**src/rtl/pipe_hazard_ctrl_pkg.sv**
```systemverilog
// rtl/pipe_hazard_ctrl_pkg.sv - shared pipeline constants and types for hazard control
package pipe_hazard_ctrl_pkg;

  localparam logic [1:0] FWD_RF  = 2'd0;
  localparam logic [1:0] FWD_MEM = 2'd1;
  localparam logic [1:0] FWD_WB  = 2'd2;

  localparam logic [4:0] REG_ZERO = 5'd0;

  typedef enum logic [1:0] {
    ST_IDLE = 2'd0,
    ST_BUSY = 2'd1,
    ST_DONE = 2'd2
  } md_state_e;

endpackage

```
**src/rtl/fwd_sel.sv**
```systemverilog
// rtl/fwd_sel.sv - ALU operand forwarding select for one source register
module fwd_sel
  import pipe_hazard_ctrl_pkg::*;
(
  input  logic [4:0] src_i,
  input  logic [4:0] mem_wra_i,
  input  logic       mem_we_i,
  input  logic [4:0] wb_wra_i,
  input  logic       wb_we_i,
  output logic [1:0] sel_o
);

  // MEM holds the younger result, so it wins over WB
  always_comb begin
    sel_o = FWD_RF;
    if (mem_we_i && (mem_wra_i != REG_ZERO) && (mem_wra_i == src_i)) begin
      sel_o = FWD_MEM;
    end else if (wb_we_i && (wb_wra_i != REG_ZERO) && (wb_wra_i == src_i)) begin
      sel_o = FWD_WB;
    end
  end

endmodule

```
**src/rtl/pipe_hazard_ctrl.sv**
```systemverilog
// rtl/pipe_hazard_ctrl.sv - load-use/branch hazard detection, mul/div sequencing and forwarding
module pipe_hazard_ctrl
  import pipe_hazard_ctrl_pkg::*;
#(
  parameter int MD_CYCLES = 32,
  parameter int CNT_W     = 16
) (
  input  logic             clk,
  input  logic             rstn,
  input  logic [4:0]       id_rs,
  input  logic [4:0]       id_rt,
  input  logic             id_useRs,
  input  logic             id_useRt,
  input  logic [4:0]       exe_rs,
  input  logic [4:0]       exe_rt,
  input  logic [4:0]       exe_WRA,
  input  logic             exe_regWe,
  input  logic             exe_isLoad,
  input  logic             exe_mdStart,
  input  logic             exe_clr,
  input  logic [4:0]       mem_WRA,
  input  logic             mem_regWe,
  input  logic [4:0]       wb_WRA,
  input  logic             wb_regWe,
  output logic             pc_pause,
  output logic             id_pause,
  output logic             exe_pause,
  output logic             id_flush,
  output logic             exe_bubble,
  output logic [1:0]       fwdA,
  output logic [1:0]       fwdB,
  output logic             md_busy,
  output logic             md_we,
  output logic [CNT_W-1:0] stall_cnt
);

  localparam int CW = $clog2(MD_CYCLES);

  md_state_e        state_q;
  logic [CW-1:0]    cnt_q;
  logic             md_busy_q;
  logic             md_we_q;
  logic [CNT_W-1:0] stall_q, stall_d;

  logic [1:0] fwd_a, fwd_b;
  logic       in_idle, load_use, branch, lu_stall, pause_c;

  fwd_sel u_fwd_a (
    .src_i     (exe_rs),
    .mem_wra_i (mem_WRA),
    .mem_we_i  (mem_regWe),
    .wb_wra_i  (wb_WRA),
    .wb_we_i   (wb_regWe),
    .sel_o     (fwd_a)
  );

  fwd_sel u_fwd_b (
    .src_i     (exe_rt),
    .mem_wra_i (mem_WRA),
    .mem_we_i  (mem_regWe),
    .wb_wra_i  (wb_WRA),
    .wb_we_i   (wb_regWe),
    .sel_o     (fwd_b)
  );

  always_comb begin
    in_idle  = (state_q == ST_IDLE);
    load_use = exe_isLoad && exe_regWe && (exe_WRA != REG_ZERO) &&
               ((id_useRs && (id_rs == exe_WRA)) || (id_useRt && (id_rt == exe_WRA)));
    branch   = in_idle && exe_clr;
    // a taken branch squashes the dependent instr, so its stall is moot
    lu_stall = in_idle && load_use && !exe_clr;
    pause_c  = lu_stall || md_busy_q;
  end

  // Outputs are forced low while reset is asserted, not just after the next edge
  assign pc_pause   = rstn && pause_c;
  assign id_pause   = rstn && pause_c;
  assign exe_pause  = rstn && md_busy_q;
  assign id_flush   = rstn && branch;
  assign exe_bubble = rstn && (branch || lu_stall);
  assign fwdA       = rstn ? fwd_a : FWD_RF;
  assign fwdB       = rstn ? fwd_b : FWD_RF;
  assign md_busy    = md_busy_q;
  assign md_we      = md_we_q;
  assign stall_cnt  = stall_q;

  // BUSY lasts MD_CYCLES-2 cycles; with MD_CYCLES==2 the op goes straight to DONE
  always_ff @(posedge clk or negedge rstn) begin
    if (!rstn) begin
      state_q   <= ST_IDLE;
      cnt_q     <= '0;
      md_busy_q <= 1'b0;
      md_we_q   <= 1'b0;
    end else begin
      case (state_q)
        ST_IDLE: begin
          if (exe_mdStart) begin
            cnt_q <= CW'(MD_CYCLES - 2);
            if (MD_CYCLES == 2) begin
              state_q <= ST_DONE;
              md_we_q <= 1'b1;
            end else begin
              state_q   <= ST_BUSY;
              md_busy_q <= 1'b1;
            end
          end
        end
        ST_BUSY: begin
          cnt_q <= cnt_q - CW'(1);
          if (cnt_q <= CW'(1)) begin
            state_q   <= ST_DONE;
            md_busy_q <= 1'b0;
            md_we_q   <= 1'b1;
          end
        end
        ST_DONE: begin
          state_q <= ST_IDLE;
          md_we_q <= 1'b0;
        end
        default: begin
          state_q   <= ST_IDLE;
          md_busy_q <= 1'b0;
          md_we_q   <= 1'b0;
        end
      endcase
    end
  end

  always_comb begin
    stall_d = stall_q;
    if (pause_c && (stall_q != {CNT_W{1'b1}})) begin
      stall_d = stall_q + CNT_W'(1);
    end
  end

  always_ff @(posedge clk or negedge rstn) begin
    if (!rstn) begin
      stall_q <= '0;
    end else begin
      stall_q <= stall_d;
    end
  end

endmodule

```
**config.mk**
```make
export PLATFORM = ihp-sg13g2
export DESIGN_NAME = pipe_hazard_ctrl
export DESIGN_NICKNAME = d
export VERILOG_FILES = /design/src/rtl/pipe_hazard_ctrl_pkg.sv /design/src/rtl/fwd_sel.sv /design/src/rtl/pipe_hazard_ctrl.sv
export SDC_FILE = /design/constraint.sdc
export NUM_CORES = 1
export LEC_CHECK = 0
export ABC_AREA = 1
export BUFFER_PORTS_ARGS = -buffer_cell sg13g2_buf_4
export CAP_MARGIN = 20
export CORE_MARGIN = 20
export CORE_UTILIZATION = 51
export CTS_BUF_LIST = sg13g2_buf_16
export CTS_CLUSTER_DIAMETER = 50
export DETAILED_ROUTE_END_ITERATION = 6
export GPL_TIMING_DRIVEN = 0
export PLACE_DENSITY = 0.81
export SLEW_MARGIN = 10
export SYNTH_ARGS = -nofsm -noshare
export SYNTH_HDL_FRONTEND = slang
export SYNTH_SLANG_ARGS = --single-unit
export TNS_END_PERCENT = 30
```
**constraint.sdc**
```tcl
create_clock -name clk -period 2.4 [get_ports clk]
set_clock_uncertainty 0.15 [all_clocks]
set_input_delay 0.36 -clock clk [delete_from_list [all_inputs] [get_ports clk]]
set_output_delay 0.36 -clock clk [all_outputs]
set_load 0.005 [all_outputs]
```
==> metrics.md, run 1 <==
| Metric | Value |
|---|---|
| Status | finished, final reports clean |
| Post-synth cell types | 24 |
| Nets | 365 |
| Sequential cell area | 0.00122 mm^2 |
| Fraction of layout cells with a size suffix above 1 | 29.6% |
| Post-synthesis instance total | 233 |
| Critical Path AT | 2.11 ns |
| Slew margin rel. | 89.7% |
| Largest stage delay on the critical path | 0.24 ns |
| Vias in the first global route | 1767 |
| Initial core utilization | 53.5% |
| Most frequent cell after synthesis | inv_1 |
| Final Hold Vio Count | 0 |
| Hold_sp | stall_cnt[3] |
| Hold slack | 0.145 ns |
| Most used DFF post-synth | dfrbpq_1 |
| Max_cap viols | 0 |
| Top cell type's share of synthesized area | 38.5% |
| Min-Delay Path Depth | 2 |
| DIE AREA | 0.0142 mm^2 |
| Crit-path slowest cell | dfrbpq_1 |
| Mapped Nets | 278 |
| Detailed placer's ending HPWL | 6130 um |
| WL per Instance | 22.8 um |
| Dominant cell type by area after synthesis | dfrbpq_1 |
| Dpl cells | slightly above 300 |
| Register clock-pin slew on the reported worst setup and hold paths | 0.02 ns |
| Cts bufs inserted | 5 |
| Root Driver | buf_16 |
| Drt total wl | approximately 7300 um |
| Synth Cell Area | 0.00318 mm^2 |
| Fill count | around 280 |
| Tap Cells | 0 |
| Critical-path cell list | nand2_2 > nor3_2 > nand4_1 > nor3_2 > nand3_1 > nor3_2 > nand3_1 > buf_4 > nand2_2 > buf_8 > buf_1 > nand2_2 > nand2_1 |
| Pins over their fanout limit | 0 |
| Min cycle time layout | 2.24 ns |
| FMAX | 446 MHz |
| H-tree depth | 2 |
| Reg2Reg Setup Slack | 0.16 ns |
| Synth-to-layout area growth | 42.1% |
| Max clock buf depth | 2 |
| Fin Setup TNS | 0 ns |
| Unrepaired setup endpoints after global routing | false |
| Iteration-0 DRC Markers | between 60 and 70 |
| Worst setup SP type | register |
| Via count | 1703 |
| I/O Buffers | 71 |
| Max FO, Critical Path | 8 |
| Worst R2R Start | stall_cnt[0] |
| Synth top cells by count | 31 x inv_1, 29 x nand2_1, 25 x dfrbpq_1, 25 x nand3_1, 20 x nor2_1 |
| Sequential fraction of the synthesis area | between 30% and 40% |
| # DRC | 0 |
| Synthesis Warnings | 1 |
| Crit end category | register |
| Antenna cell count | 0 |
| GPL Wtd Cong | 0.607 |
| Non-Filler Instances | 321 |
| P_leak | around 120 nW |
| Clk Latency, worst-skew pair | 0.13 ns |
| Core ar. | a little under 0.006 mm^2 |
| Least-Margin Pin Slew | roughly 0.26 ns |
| Total GRT Usage | 7.32% |
| Hold crit path type | register to register |
| Reg2Reg Depth | 13 |
| Largest net degree at the start of global routing | 9 |
| Peak supply drop | 3.93 mV |
| Critical Setup Path Class | register to register |
| WP buf/inv | 3 |
| CP delay by family, top | simple AND/OR/NAND/NOR gates |
| Syn_area_per_cell | ~14 um^2 |
| Cts repair resizes | 0 |
| Most area-consuming cells after synthesis | dfrbpq_1 38%, xor2_1 8.7%, nand3_1 7.1% |
| Io pins | 72 |
| Multi-input gate area | between 0.0015 and 0.002 mm^2 |
| Initial antenna violation count | 0 |
| Antenna viol nets, final | 0 |
| 1st-pass router iterations | 4 |
| Clock tree sinks | 25 |
| Die height | 119 um |
| Num rows | 20 |
| Horiz. Die Dim | 119 um |
| DR vias/cell | 5.31 |
| Period utilisation layout | 93.5% |
| Final slew viol count | 0 |
| Global-route wire length before repair | 11400 um |
| CP required | around 2.3 ns |
| #FFs+latches synth | 25 |
| GR Overflow Total | 0 |
| Hold worst-path end | stall_cnt[3] |
| CTS tree | done |
| FF-to-FF End | stall_cnt[6] |
| Crit path from | stall_cnt[0] |
| # setup viols final | 0 |
| Pwr/cell area | 370 mW/mm^2 |
## sequential cells by signal (all words and copies together), names as in the netlist
name and count:
stall_cnt 16, cnt_q 5, state_q 2, md_busy 1
md_we 1
## metal layers
layer | up-vias | GRT usage (%) | wire length [um]
Metal1 | 948 | - | -
Metal2 | 724 | 19.4 | 3970
Metal3 | 29 | 11.0 | 3210
Metal4 | 2 | 0 | 124
Metal5 | - | 0 | 5
## tightest hold or removal path, delay by kind of cell (launching register included)
| family | cells | cell delay, ns |
|---|---|---|
| flops | 1 | 0.19 |
| simple gates | 2 | 0.07 |
## area by class of cell
class                   count  area share, %
plain buffers               5           1.48
flip-flops and latches     25           27.1
clock inverters             3          0.361
multi-input cells         172           38.1
clock buffers               5           5.02
inverters                  31           3.73
repair buffers             80           24.2
## metrics by stage
| stage | total power, mW | area [um^2] | setup slack (ns) | util (%) |
|---|---|---|---|---|
| final | 1.67 | 4520 | 0.156 | 76.0 |
| after global routing | 1.75 | 4520 | 0.00921 | 76.0 |
| after CTS | 1.68 | 4510 | 0.0659 | 75.7 |
| after detailed placement | 1.25 | 4260 | 0.114 | 71.6 |
| after global placement | 1.22 | 4210 | 0.419 | 70.8 |
| after floorplan | 1.03 | 3180 | 0.637 | - |
## power by group
group          internal, mW  switching [mW]  total, mW
clock                 0.307           0.125      0.432
combinational         0.235           0.218      0.453
sequential            0.723          0.0657      0.788
total                  1.26           0.408       1.67
## logic make-up after synthesis
logic type / after synthesis / synth area share, %
compound gates: 19 / 5.70
xor+xnor: 31 / 14.1
buf+inv: 36 / 7.41
flops: 25 / 38.5
simple gates: 122 / 34.3
## timing repair
| item | in CTS | in global routing |
|---|---|---|
| hold buffers | 0 | 0 |
| endpoints found under the setup margin | 0 | 8 |
| setup buffers | 0 | 2 |
## worst max path at each step
| stage | end | slack (ns) | cells after the start |
|---|---|---|---|
| 2_1_floorplan | stall_cnt[4] | 0.64 | 12 |
| 3_3_place_gp | stall_cnt[11] | 0.42 | 12 |
| 3_5_place_dp | stall_cnt[6] | 0.11 | 13 |
| 4_1_cts | stall_cnt[6] | 0.07 | 13 |
| 5_1_grt | stall_cnt[11] | 0.009 | 13 |
| 6_report | stall_cnt[6] | 0.16 | 13 |
## cells in the final DEF (no fill, tap or decap), types with 2 or more instances in the layout
cell	count
nand3_1	25
o21ai_1	9
nor2_1	20
nand2_2	13
buf_16	5
buf_1	11
nor4_1	5
nand4_1	6
buf_4	73
and2_1	2
nand2b_1	5
xnor2_1	12
xor2_1	19
nor3_1	5
nor3_2	3
inv_1	34
nor2b_1	7
nand2_1	29
dfrbpq_1	25
a21oi_1	8
No activity file was read; power rests on OpenSTA's default activity.
==> run 2: changes to the inputs <==
clock period = 2.5 ns   (was 2.4 ns; I/O delays follow)
==> run 2 against run 1 <==
Net effect: count of clock-buffer cells in the layout did not move; sequential power fell by 3.9%; hold slack barely moved; critical path type unchanged; final cell count fell by 0.62%.
==> metrics.md, run 2 (synthesis gave the netlist of run 1 again) <==
| Metric | Value |
|---|---|
| Max FO, Critical Path | 8 |
| Vias in the first global route | 1767 |
| Horiz. Die Dim | 119 um |
| Clock tree sinks | 25 |
| Tot Pwr | roughly 1.6 mW |
| DIE AREA | 0.0142 mm^2 |
| Fraction of layout cells with a size suffix above 1 | a little under 30% |
| Final Core Density | 75.7% |
| Synth-to-layout area growth | 41.6% |
| Cts bufs inserted | 5 |
| Core ar. | 0.00595 mm^2 |
| Sequential Power Share | 47.1% |
| Max clock buf depth | 2 |
| WP buf/inv | 3 |
| Register clock-pin slew on the reported worst setup and hold paths | 0.02 ns |
| Via count | between 1.5k and 2k |
| Peak supply drop | 3.78 mV |
| # DRC | 0 |
| Num rows | 20 |
| Critical-path cell list | nand2_2 > nor3_2 > nand4_1 > nor3_2 > nand3_1 > nor3_2 > nand3_1 > buf_4 > nand2_2 > buf_8 > buf_1 > nand2_2 > nand2_1 |
| FMAX | around 430 MHz |
| Max reg flops | 16 |
| Min cycle time layout | 2.33 ns |
| Slew margin rel. | 89.6% |
| Setup bufs post-CTS | 0 |
| Initial core utilization | 53.5% |
| Hold crit path type | register to register |
| H-tree depth | 2 |
| GR Overflow Total | 0 |
| Clk pwr share | about a quarter |
| # setup viols final | 0 |
| Gate power share | 27.0% |
| WL per Instance | 22.7 um |
| Sequential cell area | 0.00122 mm^2 |
| Total GRT Usage | 7.32% |
| Pins over their fanout limit | 0 |
| Antenna viol nets, final | 0 |
| Worst setup SP type | register |
| Iteration-0 DRC Markers | 67 |
| 1st-pass router iterations | 4 |
| CP delay by family, top | simple AND/OR/NAND/NOR gates |
| Pwr/cell area | 356 mW/mm^2 |
| Detailed placer's ending HPWL | approximately 6000 um |
| Critical Path AT | ~2.2 ns |
| Clk Latency, worst-skew pair | between 0.1 and 0.15 ns |
| Period utilisation layout | 93.1% |
| Cts hold-fix bufs | 0 |
| Antenna cell count | 0 |
| Tap Cells | 0 |
| Largest stage delay on the critical path | 0.24 ns |
| Most common cell after layout, fill and taps aside | buf_4 |
| I/O Buffers | 71 |
| Fill count | 283 |
| Multi-input gate area | 0.00172 mm^2 |
| Switching pwr | 0.391 mW |
| Cts repair resizes | 0 |
| Sw frac | between 20 and 25% |
| Drt total wl | 7260 um |
| Dpl cells | 311 |
| P_leak | roughly 120 nW |
| Status | finished, final reports clean |
| Post-DP Area | between 0.004 and 0.005 mm^2 |
| GPL Wtd Cong | 0.607 |
| Unrepaired setup endpoints after global routing | false |
| Internal | 1.21 mW |
| CTS tree | done |
| Root Driver | buf_16 |
| Initial antenna violation count | 0 |
| Crit end category | register |
| Global-route wire length before repair | 11400 um |
| CP required | 2.36 ns |
| Die height | 119 um |
| Final Hold Vio Count | 0 |
| DR vias/cell | 5.31 |
| Critical Setup Path Class | register to register |
| Max_cap viols | 0 |
| Non-Filler Instances | 319 |
| Fin Setup TNS | 0 ns |
| Final slew viol count | 0 |
| Io pins | 72 |
| Crit-path slowest cell | dfrbpq_1 |
| Commonest cells after routing, fill and taps aside | 73 x buf_4, 34 x inv_1, 29 x nand2_1 |
| Nets | 363 |
| Least-Margin Pin Slew | between 0.2 and 0.3 ns |
| Largest net degree at the start of global routing | 9 |
| Finished Cell Area | 0.00451 mm^2 |
==> run 2: routing by layer <==
layer | share of wire [%] | wire, um | track usage (%) | vias to the layer above
Metal5 | 0 | 0 | 0 | -
Metal4 | 1.9 | 140 | 0 | 0
Metal3 | 44 | 3180 | 11.0 | 29
Metal2 | 54 | 3930 | 19.4 | 718
Metal1 | - | - | - | 946
==> run 2: path summary, 6_finish.rpt <==
check	slack, ns	startpoint	end	cells past startpoint
setup / recovery	0.17	stall_cnt[0]	stall_cnt[6]	13
hold reg to reg	0.15	stall_cnt[3]	stall_cnt[3]	2
setup reg to reg	0.17	stall_cnt[0]	stall_cnt[6]	13
min in group asynchronous	0.47	rstn	stall_cnt[7]	2
max in group asynchronous	1.42	rstn	md_busy	3
hold / removal	0.15	stall_cnt[3]	stall_cnt[3]	2
==> run 2: layout make-up <==
class | instances | area share (%)
Clock inverter | 3 | 0.362
Multi-Input combinational cell | 172 | 38.2
Buffer | 5 | 1.49
Clock buffer | 5 | 5.03
Sequential cell | 25 | 27.2
Timing Repair Buffer | 78 | 24.0
Inverter | 31 | 3.74
==> run 2: power by group through the flow <==
stage	registers, mW	logic [mW]	clock network [mW]
4_1_cts	0.759	0.438	0.419
2_1_floorplan	0.747	0.243	0
3_3_place_gp	0.757	0.412	0
3_5_place_dp	0.761	0.436	0
5_1_grt	0.768	0.482	0.432
6_report	0.757	0.434	0.415
==> run 2: through the flow <==
stage	hold WS, ns	setup slack [ns]
finish	0.145	0.172
global route	0.170	0.00765
CTS	0.149	0.166
detailed placement	0.142	0.214
floorplan	0.114	0.737
global placement	0.137	0.519
==> run 2: worst reg2reg max path: cells and delay by family, from the launching register on <==
kind | cells | stage delay [ns]
flops | 1 | 0.24
buf+inv | 3 | 0.43
simple gates | 10 | 1.38
==> run 3: changes to the inputs <==
CORE_UTILIZATION = 52   (was 51)
SYNTH_HIERARCHICAL = 1   (was default)
==> run 3 against run 2 <==
Net effect: design area increased by 6.1%; critical path depth stayed put; global-route usage hardly changed; die area rose by 3.7%; register-to-register slack worse by 0.06 ns; non-clock buffer count increased by 3; first-iteration DRC count grew 16%; fmax down 2.5%; sequential power hardly changed; area after synthesis increased by 7.7%; hold slack improved by 0.0020 ns; clock power barely moved; highest routed layer unchanged.
==> metrics.md, run 3 <==
| Metric | Value |
|---|---|
| Initial antenna violation count | 0 |
| Drt total wl | 7590 um |
| Mapped Nets | 323 |
| GPL Wtd Cong | 0.551 |
| P_leak | 120 nW |
| DR vias/cell | 5.19 |
| Fraction of layout cells with a size suffix above 1 | 28.3% |
| Worst setup SP type | register |
| Critical Path AT | 2.26 ns |
| Syn_area_per_cell | 12.3 um^2 |
| # setup viols final | 0 |
| Most area-consuming cells after synthesis | dfrbpq_1 36%, nand2_1 13%, nand3_1 7.4% |
| Routed Metal2 length | between 4000 and 5000 um |
| Clock tree sinks | 25 |
| Peak supply drop | approximately 3.3 mV |
| Via count | roughly 1.9k |
| Antenna cell count | 0 |
| Non-Filler Instances | 368 |
| Most used DFF post-synth | dfrbpq_1 |
| Reg2Reg Depth | 13 |
| Reg2Reg Setup Slack | roughly 0.11 ns |
| Pins over their fanout limit | 0 |
| DIE AREA | between 0.01 and 0.015 mm^2 |
| Mux cell area share after synthesis | 0% |
| Max reg flops | 16 |
| Nets | 412 |
| FMAX | 419 MHz |
| Fill count | 281 |
| FF-to-FF End | stall_cnt[7] |
| Hold crit path type | register to register |
| Setup bufs post-CTS | 0 |
| Dominant cell type by area after synthesis | dfrbpq_1 |
| Dpl cells | about 360 |
| Critical Setup Path Class | register to register |
| 1st-pass router iterations | 4 |
| Slew margin rel. | 89.6% |
| Global-route wire length before repair | 11700 um |
| CTS tree | done |
| Top Metal Used | Metal4 |
| Antenna viol nets, final | 0 |
| Synth Cell Area | 0.00343 mm^2 |
| Detailed placer's ending HPWL | 6200 um |
| Max FO, Critical Path | 8 |
| Total GRT Usage | about 7.3% |
| Pwr/cell area | 340 mW/mm^2 |
| Iteration-0 DRC Markers | 78 |
| I/O Buffers | 71 |
| Hold slack | 0.147 ns |
| Cts bufs inserted | 5 |
| Max clock buf depth | 2 |
| Horiz. Die Dim | 121 um |
| Num rows | 20 |
| Min-Delay Path Depth | 2 |
| Sequential cell area | 0.00122 mm^2 |
| Cts repair resizes | 0 |
| Io pins | 72 |
| #FFs+latches synth | 25 |
| Root Driver | buf_16 |
| Cts hold-fix bufs | 0 |
| H-tree depth | 2 |
| Initial core utilization | around 56% |
| Final Worst Setup Slack | approximately 0.11 ns |
| Synth top cells by count | 60 x nand2_1, 43 x inv_1, 28 x nand3_1, 26 x nor2_1, 25 x dfrbpq_1 |
| Clk Latency, worst-skew pair | roughly 0.14 ns |
| Hold_sp | md_we |
| Simple-gate share of the synthesized area | 41.0% |
| Vias in the first global route | 1911 |
| GR Overflow Total | 0 |
| Most common cell after layout, fill and taps aside | buf_4 |
| Top cell type's share of synthesized area | 35.7% |
| Largest family of logic cells by synthesized area | simple AND/OR/NAND/NOR gates |
| Die height | between 100 and 150 um |
| Placement Setup Slack | 0.0419 ns |
| Tot Pwr | between 1.5 and 2 mW |
| Tap Cells | 0 |
| XOR/XNOR share of the synthesized area | 8.47% |
| Worst R2R Start | stall_cnt[0] |
| Period utilisation layout | a little over nine tenths |
| Post-synth cell types | 28 |
| Synth-to-layout area growth | 39.5% |
| Final Hold Vio Count | 0 |
| CP required | 2.37 ns |
| Status | finished, final reports clean |
| Crit end category | register |
| Final slew viol count | 0 |
| Routed length on Metal3 | 3220 um |
| Most frequent cell after synthesis | nand2_1 |
| Register clock-pin slew on the reported worst setup and hold paths | 0.02 ns |
| WL per Instance | around 20 um |
| # DRC | 0 |
| Min cycle time layout | about 2.4 ns |
| Max_cap viols | 0 |
| Commonest cells after routing, fill and taps aside | 71 x buf_4, 60 x nand2_1, 46 x inv_1 |
| Largest net degree at the start of global routing | 9 |
| Sequential fraction of the synthesis area | 35.7% |
| Post-synthesis instance total | 278 |
| Compound-Gate Fraction of Synth Area | 6.19% |
| Core ar. | 0.00610 mm^2 |
| Least-Margin Pin Slew | 0.261 ns |
| Multi-input gate area | 0.00191 mm^2 |
| DR WL Metal4 | 234 um |
| Synthesis Warnings | 5 |
| Hold worst-path end | md_we |
==> run 3: layout make-up <==
cell class	instances	area share, %
multi-input cells	204	39.9
flip-flops and latches	25	25.6
repair buffers	82	23.3
inverters	45	5.20
clock buffers	5	4.74
plain buffers	4	0.986
clock inverters	3	0.341
==> run 3: stage by stage <==
| step | utilization, % | area, um^2 | TNS [ns] |
|---|---|---|---|
| 2_1_floorplan | - | 3430 | 0 |
| 3_3_place_gp | 73.1 | 4460 | 0 |
| 3_5_place_dp | 74.1 | 4520 | 0 |
| 4_1_cts | 78.1 | 4760 | 0 |
| 5_1_grt | 78.5 | 4780 | -0.264 |
| 6_report | 78.5 | 4780 | 0 |
==> run 3: report_power, final <==
part	internal [mW]	switching [mW]
clock network	0.295	0.118
registers	0.691	0.0649
logic	0.239	0.218
==> run 3: per-layer routing <==
metal,track usage [%],up-vias
Metal1,-,1077
Metal2,19.0,784
Metal3,11.1,49
Metal4,0.0987,0
Metal5,0,-
==> run 3: cells by family after synthesis <==
kind of cell / after synthesis
buffers and inverters: 49
AOI/OAI and AO/OA: 21
xor gates and xnor gates: 20
DFF: 25
and+or+nand+nor: 163
==> run 3: worst max-delay path by stage <==
| stage | cells past startpoint | start | to | slack (ns) |
|---|---|---|---|---|
| floorplan | 11 | stall_cnt[0] | stall_cnt[4] | 0.65 |
| global placement | 11 | stall_cnt[0] | stall_cnt[10] | 0.39 |
| detailed placement | 12 | stall_cnt[0] | stall_cnt[7] | 0.04 |
| CTS | 12 | stall_cnt[0] | stall_cnt[7] | 0.02 |
| global route | 13 | stall_cnt[0] | stall_cnt[10] | -0.04 |
| finish | 13 | stall_cnt[0] | stall_cnt[7] | 0.11 |
==> run 3: critical path, stage by stage, from the launching register on <==
cell and delay, ns:
dfrbpq_1 0.24, nand2_2 0.10, nor3_2 0.20, nand4_1 0.17
buf_2 0.12, nor3_2 0.14, nand3_1 0.23, nor3_2 0.19
nand3_1 0.16, nand2_2 0.09, buf_8 0.10, buf_1 0.23
nand2_2 0.09, nand2_1 0.04
